### config.mk
export PLATFORM = asap7
export DESIGN_NAME = adder_4b
export DESIGN_NICKNAME = d
export VERILOG_FILES = /design/src/rtl/adder_4b_pkg.sv /design/src/rtl/adder_4b_full_adder.sv /design/src/rtl/adder_4b.sv
export SDC_FILE = /design/constraint.sdc
export NUM_CORES = 1
export LEC_CHECK = 0
export BUFFER_PORTS_ARGS = -buffer_cell BUFx2_ASAP7_75t_R
export CORE_AREA = 1.5 1.5 5.6 5.8
export CORNER = WC
export CTS_BUF_LIST = BUFx4_ASAP7_75t_R BUFx8_ASAP7_75t_R BUFx16f_ASAP7_75t_R
export DETAILED_ROUTE_END_ITERATION = 7
export DIE_AREA = 0 0 7.1 7.3
export PLACE_DENSITY = 0.62
export SLEW_MARGIN = 15
export SYNTH_ARGS = -nofsm -noshare
export SYNTH_HDL_FRONTEND = slang
export SYNTH_SLANG_ARGS = --single-unit
### constraint.sdc
# times in ps, capacitances in fF
create_clock -name clk -period 1230 [get_ports clk]
set_input_delay 246 -clock clk [delete_from_list [all_inputs] [get_ports clk]]
set_output_delay 246 -clock clk [all_outputs]
set_load 10 [all_outputs]
### src/rtl/adder_4b_pkg.sv
// ---------------------------------------------------------------------------
// adder_4b_pkg
//   Shared constants for the 4-bit ripple-carry adder slice.
//   ADDER_W : operand / sum width in bits.
//   RST_VAL : value loaded into the {carry, sum} result register on reset.
// ---------------------------------------------------------------------------
package adder_4b_pkg;

    localparam int unsigned ADDER_W = 4;

    localparam logic [ADDER_W:0] RST_VAL = 5'b0_0000;

endpackage : adder_4b_pkg

### src/rtl/adder_4b_full_adder.sv
// ---------------------------------------------------------------------------
// full_adder
//   Single-bit full adder, one stage of the adder_4b ripple chain.
//   Ports:
//     a, b  : operand bits
//     cin   : carry into this stage
//     sum   : a ^ b ^ cin
//     cout  : carry out of this stage
// ---------------------------------------------------------------------------
module full_adder (
    input  logic a,
    input  logic b,
    input  logic cin,
    output logic sum,
    output logic cout
);

    logic p;  // propagate
    logic g;  // generate

    always_comb begin
        p    = a ^ b;
        g    = a & b;
        sum  = p ^ cin;
        cout = g | (cin & p);
    end

endmodule : full_adder

### src/rtl/adder_4b.sv
// ---------------------------------------------------------------------------
// adder_4b
//   4-bit ripple-carry adder with carry-in and carry-out, plus a registered
//   copy of the result for clocked consumers.
//   Ports:
//     clk         : system clock (only clock)
//     rst_n       : synchronous active-low reset; clears only the registers
//     carryIn     : carry into bit 0
//     in1, in2    : unsigned 4-bit operands
//     out         : combinational sum bits [3:0]
//     carryOut    : combinational carry out of bit 3
//     out_r       : out registered on every rising clk edge
//     carry_out_r : carryOut registered on every rising clk edge
//   Signed overflow is not flagged; consumers derive it from in1[3], in2[3]
//   and out[3].
// ---------------------------------------------------------------------------
module adder_4b
    import adder_4b_pkg::*;
(
    input  logic               clk,
    input  logic               rst_n,
    input  logic               carryIn,
    input  logic [ADDER_W-1:0] in1,
    input  logic [ADDER_W-1:0] in2,
    output logic [ADDER_W-1:0] out,
    output logic               carryOut,
    output logic [ADDER_W-1:0] out_r,
    output logic               carry_out_r
);

    // c[0] is the external carry-in, c[ADDER_W] the final carry-out.
    logic [ADDER_W:0]   c;
    logic [ADDER_W-1:0] s;
    logic [ADDER_W:0]   res_r;

    assign c[0] = carryIn;

    for (genvar i = 0; i < ADDER_W; i++) begin : g_stage
        full_adder u_fa (
            .a    (in1[i]),
            .b    (in2[i]),
            .cin  (c[i]),
            .sum  (s[i]),
            .cout (c[i+1])
        );
    end

    assign out      = s;
    assign carryOut = c[ADDER_W];

    always_ff @(posedge clk) begin
        if (!rst_n) begin
            res_r <= RST_VAL;
        end else begin
            res_r <= {c[ADDER_W], s};
        end
    end

    assign out_r       = res_r[ADDER_W-1:0];
    assign carry_out_r = res_r[ADDER_W];

endmodule : adder_4b

==> results of run 1 <==
[metal layers]
| metal | vias to the layer above | GRT usage | routed length, um |
|---|---|---|---|
| M1 | 108 | - | - |
| M2 | 115 | 0.0218 | 20 |
| M3 | 25 | 0.0334 | 28 |
| M4 | 15 | 0.0203 | 13 |
| M5 | 0 | 0.0263 | 10 |
| M6 | 0 | 0 | 0 |
| M7 | - | 0 | 0 |
[through the flow]
step,util,std cells,power [mW]
CTS,0.398,81,0.0195
global placement,0.373,77,0.0135
floorplan,-,31,0.0121
global route,0.398,81,0.0199
finish,0.398,81,0.0194
detailed placement,0.373,77,0.0136
[placed cells by master, fill, tap and decap left out]
master,synthesis,layout
INVx1_ASAP7_75t_R,8,8
FAx1_ASAP7_75t_R,4,4
INVx4_ASAP7_75t_R,5,5
DFFHQNx1_ASAP7_75t_R,5,5
BUFx4_ASAP7_75t_R,0,4
AND2x4_ASAP7_75t_R,5,5
BUFx2_ASAP7_75t_R,4,20
[path summary, 6_finish.rpt]
check | from | end | slack (ps) | cells after the start
setup / recovery | in1[0] | out[3] | 336 | 10
hold / removal | rst_n | res_r[0]$_SDFF_PN0_ | 226 | 2
[cells by family (layout without fill, tap and decap cells)]
| kind of cell | Yosys count | count (layout) |
|---|---|---|
| adder cells (fa/ha/maj) | 4 | 4 |
| flip-flops | 5 | 5 |
| AND/OR/NAND/NOR | 5 | 5 |
| buffers and inverters | 17 | 37 |
[power by group through the flow]
stage | logic [mW] | clock network, mW | registers, mW
6_report | 0.00883 | 0.00604 | 0.00452
5_1_grt | 0.00907 | 0.00627 | 0.00452
4_1_cts | 0.00895 | 0.00608 | 0.00452
3_5_place_dp | 0.00894 | 0 | 0.00462
3_3_place_gp | 0.00891 | 0 | 0.00461
2_1_floorplan | 0.00745 | 0 | 0.00461
[area by class of cell]
class / count / area share
timing repair buffer: 20 / 0.223
sequential: 5 / 0.223
clock buffer: 4 / 0.0625
inverter: 13 / 0.121
tap: 30 / 0.134
multi-input combinational: 9 / 0.237
==> flow_results.org, run 1 <==
** Run status
- The flow ran to the end, and the final reports show no timing, DRC or antenna violations.

** Place
- Half-perimeter wire length after placement :: 74.2 um
- RD Place Congestion :: between 0.4 and 0.5
- Cell Area, Placed :: ~6 um^2
- Pre-CTS WS :: 331 ps
- Port buffering added 20 buffers.

** Final layout
- Number of flip-flops in the largest register :: 5
- Area of the multi-input gates :: around 1.5 um^2
- Sequential Area :: approximately 1.5 um^2
- Proportion of layout cells with a drive suffix above 1 :: 0.667
- Antenna fix cells :: 0
- Registers with the most flip-flops :: res_r (5)
- res_r holds more flip-flops than any other register.
- Fill cell instance count of the final layout :: between 90 and 100
- The finished cells cover 6.53 um^2.
- Final net count :: between 60 and 70
- Compared with the post-synthesis result, the final layout area differs by 60.0%.

** Setup path
- Most repeated library cell on the critical path :: FAx1_ASAP7_75t_R
- The signal on the critical path passes through BUFx2 -> FAx1 -> INVx1 -> FAx1 -> INVx1 -> FAx1 -> INVx1 -> FAx1 -> INVx4 -> BUFx2.
- The number of buffers and inverters on the critical path is 6.
- Slowest stage cell, crit path :: FAx1_ASAP7_75t_R
- Arrival @ worst endpoint :: between 600 and 700 ps
- Critical path class :: input port to output port
- Required time of the critical path :: 984 ps
- Top delay family on crit path :: adder cells
- Along the worst path, the maximum fanout reaches 2.
- The worst setup path is launched from an input port.
- The worst setup path is captured at an output port.
- Largest incremental delay on the critical path :: 108 ps

** Pwr
- Combinational share of power :: 0.455
- The worst-case IR drop observed on VDD is 0.617 mV.
- The share of total power dissipated in sequential elements is 0.233.
- The analysis attributes to net switching a power of 0.00768 mW.
- The share of total power dissipated in the clock network is 0.312.
- Power per standard cell area :: about 3000 mW/mm^2
- Leakage power of the design :: 69.9 nW
- Cell Int Power :: 0.0116 mW
- Of the total power, the share spent switching nets is 0.396.

** Synth
- Predominant post-synthesis flop cell :: DFFHQNx1_ASAP7_75t_R
- Number of instances in the synthesized netlist :: 31
- Average footprint of a synthesized cell :: approximately 0.13 um^2
- Synthesized netlist net count :: 46
- Area share of the largest cell type after synthesis :: 0.357
- After synthesis, the netlist uses 6 different library cells.
- Of the total synthesized cell area, the portion taken by AND, OR, NAND and NOR gates is 0.179.
- After synthesis the cells add up to roughly 4 um^2.
- Async set-reset flop share out of synthesis :: 0
- Largest cells by area after synthesis :: DFFHQNx1_ASAP7_75t_R (36%), FAx1_ASAP7_75t_R (20%), AND2x4_ASAP7_75t_R (18%), INVx4_ASAP7_75t_R (11%), INVx1_ASAP7_75t_R (8.6%)
- Cell type with the highest aggregate area in the netlist :: DFFHQNx1_ASAP7_75t_R
- For this run, the number of Yosys warnings is 1.
- Share of the synthesized area in compound gates (AO/OA/AOI/OAI) :: 0
- In this run, synthesis produced a sequential element count of 5.
- Main combinational cell family by area after synthesis :: buffers and inverters
- Of the total synthesized cell area, the portion taken by XOR and XNOR cells is 0.
- Most numerous cell in the Yosys netlist :: INVx1_ASAP7_75t_R
- Synth top cells by count :: INVx1_ASAP7_75t_R (8), AND2x4_ASAP7_75t_R (5), DFFHQNx1_ASAP7_75t_R (5), INVx4_ASAP7_75t_R (5)
- For this run, the register share of the synthesized area comes to 0.357.
- Post-synthesis adder-cell area fraction :: 0.200

** Routing
- First-pass iteration count of the detailed router :: 2
- Dividing the detail-routed via count by the number of cells gives between 3 and 4.
- After detailed routing, the average wire length per cell comes to just under 0.9 um.
- Total wire length after detailed routing :: about 72 um
- After detailed routing, the number of remaining DRC violations is 0.
- 1st-iter DRT viols :: 2
- Routed Antenna Nets :: 0
- The final route contains 263 vias.

** Clock tree
- Clock tree synthesis found a total of 5 sinks.
- Buffer cell driving the clock tree root :: BUFx4_ASAP7_75t_R
- TritonCTS clock tree :: built
- Largest buffer count on any clock path :: 2
- Clock-pin transition on the worst setup and hold timing paths :: between 15 and 20 ps
- In this run the post-CTS setup repair buffer count came out at 0.
- H-tree levels :: 1
- Counting the buffers created by CTS gives 3.
- Cts-stage hold buffer count :: 0
- Post-cts sizing count :: 0

** Global routing
- The total overflow left after global routing is 0.
- Entering global routing, the biggest net connects 6 pins.
- Via count of the first global-routing pass :: around 290
- Wire length of the first global-routing pass :: 109 um
- Global Route Usage Sum :: 0.0198

** Floorplan
- Measured along the y axis, the die boundary spans between 7 and 8 um.
- Placeable core area :: roughly 16 um^2
- Starting utilization of the core area :: 0.249
- Number of primary I/O pins :: 21
- The floorplan step set the die width to slightly above 7 um.
- The floorplan has 15 rows.
- Area of the die :: between 50 and 60 um^2

** Timing
- Time the final worst path needs with I/O delays and setup :: about 900 ps
- Across all hold checks on the routed design, the worst slack comes to roughly 230 ps.
- Unrepaired setup endpoints after global routing :: false
- Measured against its own limit, the worst slew margin works out to 0.623.
- Finish-stage setup viols :: 0
- The total count of hold-check failures in the final report was 0.
- Number of slew-limit violations in the final report :: 0
- Derived from the worst setup path, the maximum achievable clock frequency is between 1 and 1.5 GHz.
- At the pin with the least slew margin, the transition time is between 100 and 150 ps.
- Summed over all failing endpoints, the final setup total negative slack is 0 ps.
- Setup slack after layout :: around 340 ps
- Dividing the final minimum period by the clock period gives 0.727.

** Job
- Across the run, the number of max-cap violations was 0.

** Hold path
- HP Class :: input port to flip-flop
Note: power is estimated with default switching activity, not from simulation.
==> run 2, diff against run 1 <==
--- a/config.mk
+++ b/config.mk
@@ -5,13 +5,14 @@
 export SDC_FILE = /design/constraint.sdc
 export NUM_CORES = 1
 export LEC_CHECK = 0
+export ABC_AREA = 1
 export BUFFER_PORTS_ARGS = -buffer_cell BUFx2_ASAP7_75t_R
 export CORE_AREA = 1.5 1.5 5.6 5.8
 export CORNER = WC
 export CTS_BUF_LIST = BUFx4_ASAP7_75t_R BUFx8_ASAP7_75t_R BUFx16f_ASAP7_75t_R
 export DETAILED_ROUTE_END_ITERATION = 7
 export DIE_AREA = 0 0 7.1 7.3
-export PLACE_DENSITY = 0.62
+export PLACE_DENSITY = 0.63
 export SLEW_MARGIN = 15
 export SYNTH_ARGS = -nofsm -noshare
 export SYNTH_HDL_FRONTEND = slang
==> constraint.sdc (replaced) <==
# times in ps, capacitances in fF
create_clock -name clk -period 760 [get_ports clk]
set_input_delay 152 -clock clk [delete_from_list [all_inputs] [get_ports clk]]
set_output_delay 152 -clock clk [all_outputs]
set_load 10 [all_outputs]
==> flow_results.org, run 2 <==
** Floorplan
- Starting utilization of the core area :: 0.243
- FP Rows :: 15
- The die is 7.30 um tall.
- The core region is approximately 16 um^2.
- Die X-Extent :: roughly 7.1 um
- Number of primary I/O pins :: 21
- Area of the die :: about 52 um^2

** Clock tree
- The number of clock buffers added by TritonCTS is 3.
- CTS built an H-tree with a depth of 1.
- TritonCTS built the clock tree.
- Buffer cell driving the clock tree root :: BUFx4_ASAP7_75t_R
- Largest buffer count on any clock path :: 2
- The number of gates resized after CTS was 0.
- The tree built by TritonCTS fans out to 5 sinks.
- Clock-pin transition on the worst setup and hold timing paths :: around 16 ps
- For this design, the CTS-stage hold fixing added 0 buffers.
- Setup Buffers After CTS :: 0

** Setup path
- Worst setup SP type :: input port
- Critical Path Sink Type :: output port
- Critical path class :: input port to output port
- Data on the critical path arrives at its endpoint at 543 ps.
- At the worst endpoint, the required time is between 600 and 700 ps.
- Critical Path Fanout Max :: 2

** Timing
- The total count of hold-check failures in the final report is 0.
- Unrepaired setup endpoints after global routing :: false
- For the pin with the worst max-slew slack, the measured transition is around 130 ps.
- Max Clk Rate :: approximately 1.4 GHz
- Finish-stage setup viols :: 0
- Post-route fraction of the period consumed by the critical path :: 0.914
- Number of slew-limit violations in the final report :: 0
- Time the final worst path needs with I/O delays and setup :: roughly 700 ps
- In this run the tightest slew margin relative to its limit is 0.582.
- Final setup TNS :: 0 ps

** Place
- Cell Area, Placed :: slightly above 6 um^2
- Placed Cells incl. Taps :: 80
- In this run the tool buffered the top-level ports with 20 buffer cells.
- RD Place Congestion :: about 0.49
- After legalization and detailed placement, the total HPWL measured between 60 and 70 um.

** Final layout
- Commonest non-fill, non-tap cell in the layout :: BUFx2_ASAP7_75t_R
- In the final layout, the share of cells above drive strength 1 is 0.593.
- With fillers left out, the area of the finished cells amounts to between 6 and 7 um^2.
- In the layout the commonest cells are BUFx2_ASAP7_75t_R (22), INVx1_ASAP7_75t_R (13), NOR2x2_ASAP7_75t_R (5), DFFHQNx1_ASAP7_75t_R (5).
- Synthesis-to-layout area growth :: 65.2%
- The largest registers in the layout are res_r (5).
- Final net count :: 70
- Non-Filler Instances :: 84
- Register with the most flip-flops :: res_r
- Number of flip-flops in the largest register :: 5
- After filler insertion, the fill cell instance count of the layout stands at 103.
- 0 antenna diodes ended up in the layout.

** Synth
- Largest cells by area after synthesis :: DFFHQNx1_ASAP7_75t_R (37%), FAx1_ASAP7_75t_R (21%), NOR2x2_ASAP7_75t_R (18%), INVx1_ASAP7_75t_R (14%), BUFx2_ASAP7_75t_R (7.3%)
- INVx1_ASAP7_75t_R is the most common cell in the netlist.
- Average footprint of a synthesized cell :: between 0.1 and 0.15 um^2
- For this run, the number of Yosys warnings is 1.
- Predominant post-synthesis flop cell :: DFFHQNx1_ASAP7_75t_R
- Async set-reset flop share out of synthesis :: 0
- Of the synthesized area, sequential elements account for 0.366.
- Of the post-synthesis cell area, the dominant cell type holds 0.366.
- Synth cell types :: 6
- Synthesized netlist net count :: 47
- Synth top cells by count :: INVx1_ASAP7_75t_R (13), DFFHQNx1_ASAP7_75t_R (5), NOR2x2_ASAP7_75t_R (5)
- Counting flops and latches in the post-synthesis netlist gives 5.
- After synthesis the cells add up to 3.98 um^2.
- Number of instances in the synthesized netlist :: 32
- Cell type with the highest aggregate area in the netlist :: DFFHQNx1_ASAP7_75t_R

** Global routing
- In the global route stage, M3 resource usage came out at 0.0265.
- Global routing finished with a remaining overflow of 0.
- Global Route M2 Usage :: 0.0330
- Entering global routing, the biggest net connects 6 pins.
- The first global-routing pass estimated 117 um of wire.
- Across every metal layer, demand over resource in global routing totals 0.0200.
- In this run the most used layer during global routing was M2.
- For this run, global-route usage on M4 was measured as 0.0114.
- The via count of the first global-routing pass came to 300.

** Pwr
- IR drop worst, VDD :: ~0.91 mV
- Leakage power of the design :: ~63 nW
- Power per standard cell area :: about 4700 mW/mm^2

** Hold path
- For hold timing, the worst endpoint is res_r[3]$_SDFF_PN0_.
- HP Class :: input port to flip-flop
- Counting instances, the worst hold path has a depth of 3.
- HP Start :: rst_n

** Routing
- Once detail routing completed, the nets flagged for antenna violations numbered 0.
- Total wire length after detailed routing :: around 70 um
- In the routed design, unresolved DRC markers number 0.
- Via count :: 266
- Dividing the detail-routed wire length by the instance count gives around 0.81 um.
- First-pass iteration count of the detailed router :: 1
- Avg Vias per Cell :: around 3.2
- After the first detailed-routing iteration, the DRC count stood at 0.

** Job
- Number of max-capacitance violations reported :: 0

** Run status
- Status :: finished, final reports clean
## run 2: final cells by class
class	count	area (um^2)	share of cell area
clock buffer	4	0.408	0.0621
multi-input combinational	9	1.55	0.235
inverter	14	0.685	0.104
timing repair buffer	22	1.60	0.244
sequential	5	1.46	0.222
tap	30	0.875	0.133
## run 2: critical path, stage by stage
cell	delay (ps)
BUFx2_ASAP7_75t_R	28
FAx1_ASAP7_75t_R	33
INVx1_ASAP7_75t_R	26
FAx1_ASAP7_75t_R	33
INVx1_ASAP7_75t_R	27
FAx1_ASAP7_75t_R	34
INVx1_ASAP7_75t_R	27
FAx1_ASAP7_75t_R	98
INVx1_ASAP7_75t_R	22
BUFx2_ASAP7_75t_R	60
## run 2: how the worst max path moves through the flow
stage / cells after the start / to / from / slack (ps)
2_1_floorplan: 9 / out[3] / in1[0] / 86
3_3_place_gp: 10 / out[3] / in1[0] / 62
3_5_place_dp: 10 / out[3] / in1[0] / 59
4_1_cts: 10 / out[3] / in1[0] / 58
5_1_grt: 10 / out[3] / in1[0] / 42
6_report: 10 / out[3] / in1[0] / 65
## run 2: power breakdown
part | internal, mW | switching, mW
combinational | 0.00389 | 0.00983
clock | 0.00730 | 0.00234
sequential | 0.00712 | 0.000170
total | 0.0183 | 0.0123
## run 2: metal layers
layer  up-vias  wire [um]  part of all wire
M7           -          0                 0
M6           0          0                 0
M5           0         10              0.15
M4          14         10              0.15
M3          27         26              0.38
M2         112         21              0.31
M1         113          -                 -
## run 2: metrics by stage
stage,power [mW],hold slack [ps],worst slack [ps],utilization
global route,0.0316,128,42.0,0.401
detailed placement,0.0214,196,58.6,0.376
CTS,0.0310,127,57.7,0.401
floorplan,0.0186,157,86.5,-
finish,0.0307,127,65.4,0.401
global placement,0.0214,196,62.0,0.376
## run 2: cells by family after synthesis
family	after synthesis	share of synthesized area
buffers and inverters	18	0.245
DFF	5	0.366
and+or+nand+nor	5	0.183
adders and majority gates	4	0.205
==> run 3, diff against run 2 <==
==> constraint.sdc (replaced) <==
# times in ps, capacitances in fF
create_clock -name clk -period 760 [get_ports clk]
set_input_delay 76 -clock clk [delete_from_list [all_inputs] [get_ports clk]]
set_output_delay 76 -clock clk [all_outputs]
set_load 10 [all_outputs]
==> flow_results.org, run 3 (synthesized netlist as in run 2, its figures left out) <==
** Run status
- The flow ran to the end, and the final reports show no timing, DRC or antenna violations.

** Routing
- Routed M4 length :: ~8 um
- The final layout contains routed wiring with a total length of roughly 74 um.
- In the detailed route, the total length drawn on M3 is 28 um.
- Avg Vias per Cell :: slightly above 3
- Length of routed wiring on M2 :: 23 um
- Dividing the detail-routed wire length by the instance count gives ~0.9 um.
- The detailed router placed 254 vias in this run.
- 1st-iter DRT viols :: 15
- The detail route stage leaves a number of antenna-violating nets equal to 0.
- For this run, design rule violations remaining after detail routing come to 0.
- First-pass iteration count of the detailed router :: 2

** Global routing
- The first global-routing pass estimated ~120 um of wire.
- Final global-route overflow total :: 0
- The via count of the first global-routing pass is about 290.
- Largest net degree at the start of global routing :: 6
- Global Route Usage Sum :: 0.0201

** Hold path
- HP Start :: rst_n
- The worst hold path was traced through 3 stages.
- The path class of the tightest hold or removal check is input port to flip-flop.

** Floorplan
- Area of the die :: just over 50 um^2
- The die is between 7 and 8 um tall.
- FP Rows :: 15
- The floorplan step set the die width to ~7.1 um.
- In this run the standard cell core region covers approximately 16 um^2.
- Number of primary I/O pins :: 21
- Starting utilization of the core area :: 0.243

** Timing
- Post-route fraction of the period consumed by the critical path :: 0.761
- The smallest clock period supported by the final layout is computed as between 500 and 600 ps.
- Headroom to the max-slew limit came out at 0.570.
- The total count of hold-check failures in the final report is 0.
- Max Clk Rate :: 1.73 GHz
- Actual slew at the worst max-slew pin :: around 140 ps
- In the post-route analysis, the smallest setup slack over all paths is about 180 ps.
- Unrepaired setup endpoints after global routing :: false
- The number of pins exceeding their max-slew limit in the final report is 0.
- Final setup TNS :: 0 ps
- Finish-stage setup viols :: 0

** Clock tree
- Buffer cell driving the clock tree root :: BUFx4_ASAP7_75t_R
- Cts-stage hold buffer count :: 0
- Counting the buffers created by CTS gives 3.
- The number of gates resized after CTS was 0.
- TritonCTS clock tree :: built
- Clock tree synthesis found a total of 5 sinks.
- H-tree levels :: 1
- Setup Buffers After CTS :: 0
- Clock-pin slew was measured on the worst setup and hold paths at roughly 16 ps.
- Largest buffer count on any clock path :: 2

** Pwr
- Leakage power of the design :: 61.6 nW
- IR analysis of the VDD net gives a maximum drop of roughly 0.86 mV.
- Power comes to 0.0303 mW.
- Power per standard cell area :: ~4700 mW/mm^2

** Setup path
- The critical path starts at in1[0].
- Worst setup SP type :: input port
- The worst setup path is captured at an output port.
- Arrival @ worst endpoint :: about 500 ps
- For the worst setup path, the data required time is approximately 680 ps.
- The critical path is of the input port to output port type.
- Critical Path Fanout Max :: 2

** Final layout
- 0 antenna diodes ended up in the layout.
- Registers with the most flip-flops :: res_r (5)
- The library cell used most frequently in the layout, excluding fill and tap cells, is BUFx2_ASAP7_75t_R.
- For this run, the share of the core covered by cells in the final layout is 0.392.
- The net count of the finished layout is just under 70.
- In the final layout, the share of cells above drive strength 1 is 0.577.
- res_r holds more flip-flops than any other register.
- Most frequent cells in the layout :: BUFx2_ASAP7_75t_R (20), INVx1_ASAP7_75t_R (13), NOR2x2_ASAP7_75t_R (5), DFFHQNx1_ASAP7_75t_R (5)
- Area of all placed cells without fillers :: around 6.4 um^2
- Synthesis-to-layout area growth :: 61.6%
- Number of flip-flops in the largest register :: 5

** Place
- Pre-CTS WS :: about 180 ps
- Cell Area, Placed :: 6.02 um^2
- Count of input and output buffers :: 20
- RD Place Congestion :: 0.496

** Job
- Number of max-capacitance violations reported :: 0
run 3: cell count changes in the layout (fill, tap and decap cells not counted), sizes merged:
cell  delta
BUF      -2
run 3: worst paths after layout:
kind | to
setup / recovery | out[3]
hold / removal | res_r[3]$_SDFF_PN0_
run 3: critical path, cell delays in order:
cell,delay [ps]
BUFx2_ASAP7_75t_R,28
FAx1_ASAP7_75t_R,34
INVx1_ASAP7_75t_R,26
FAx1_ASAP7_75t_R,34
INVx1_ASAP7_75t_R,27
FAx1_ASAP7_75t_R,34
INVx1_ASAP7_75t_R,27
FAx1_ASAP7_75t_R,121
INVx1_ASAP7_75t_R,29
BUFx2_ASAP7_75t_R,65
run 3: final cells by class:
class / instances / area (um^2)
Multi-Input combinational cell: 9 / 1.55
Inverter: 14 / 0.685
Sequential cell: 5 / 1.46
Fill cell: 94 / 9.97
Timing Repair Buffer: 20 / 1.46
Clock buffer: 4 / 0.408
Tap cell: 30 / 0.875
run 3: layer usage:
layer / up-vias / global-route usage / part of all wire
M1: 109 / - / -
M2: 108 / 0.0309 / 0.31
M3: 24 / 0.0315 / 0.38
M4: 13 / 0.0122 / 0.11
M5: 0 / 0.0280 / 0.18
M6: 0 / 0 / 0
M7: - / 0 / 0
run 3: power breakdown:
part	total, mW	leakage, nW	switching (mW)	internal [mW]
Combinational	0.0134	40.6	0.00981	0.00355
Clock	0.00959	6.60	0.00228	0.00730
Sequential	0.00730	14.4	0.000166	0.00712
Total	0.0303	61.6	0.0123	0.0180
run 3: per-stage QoR:
step           hold WS [ps]  instances
3_5_place_dp            120         78
5_1_grt                51.7         82
3_3_place_gp            121         78
4_1_cts                51.5         82
6_report               52.1         82
2_1_floorplan          81.3         32
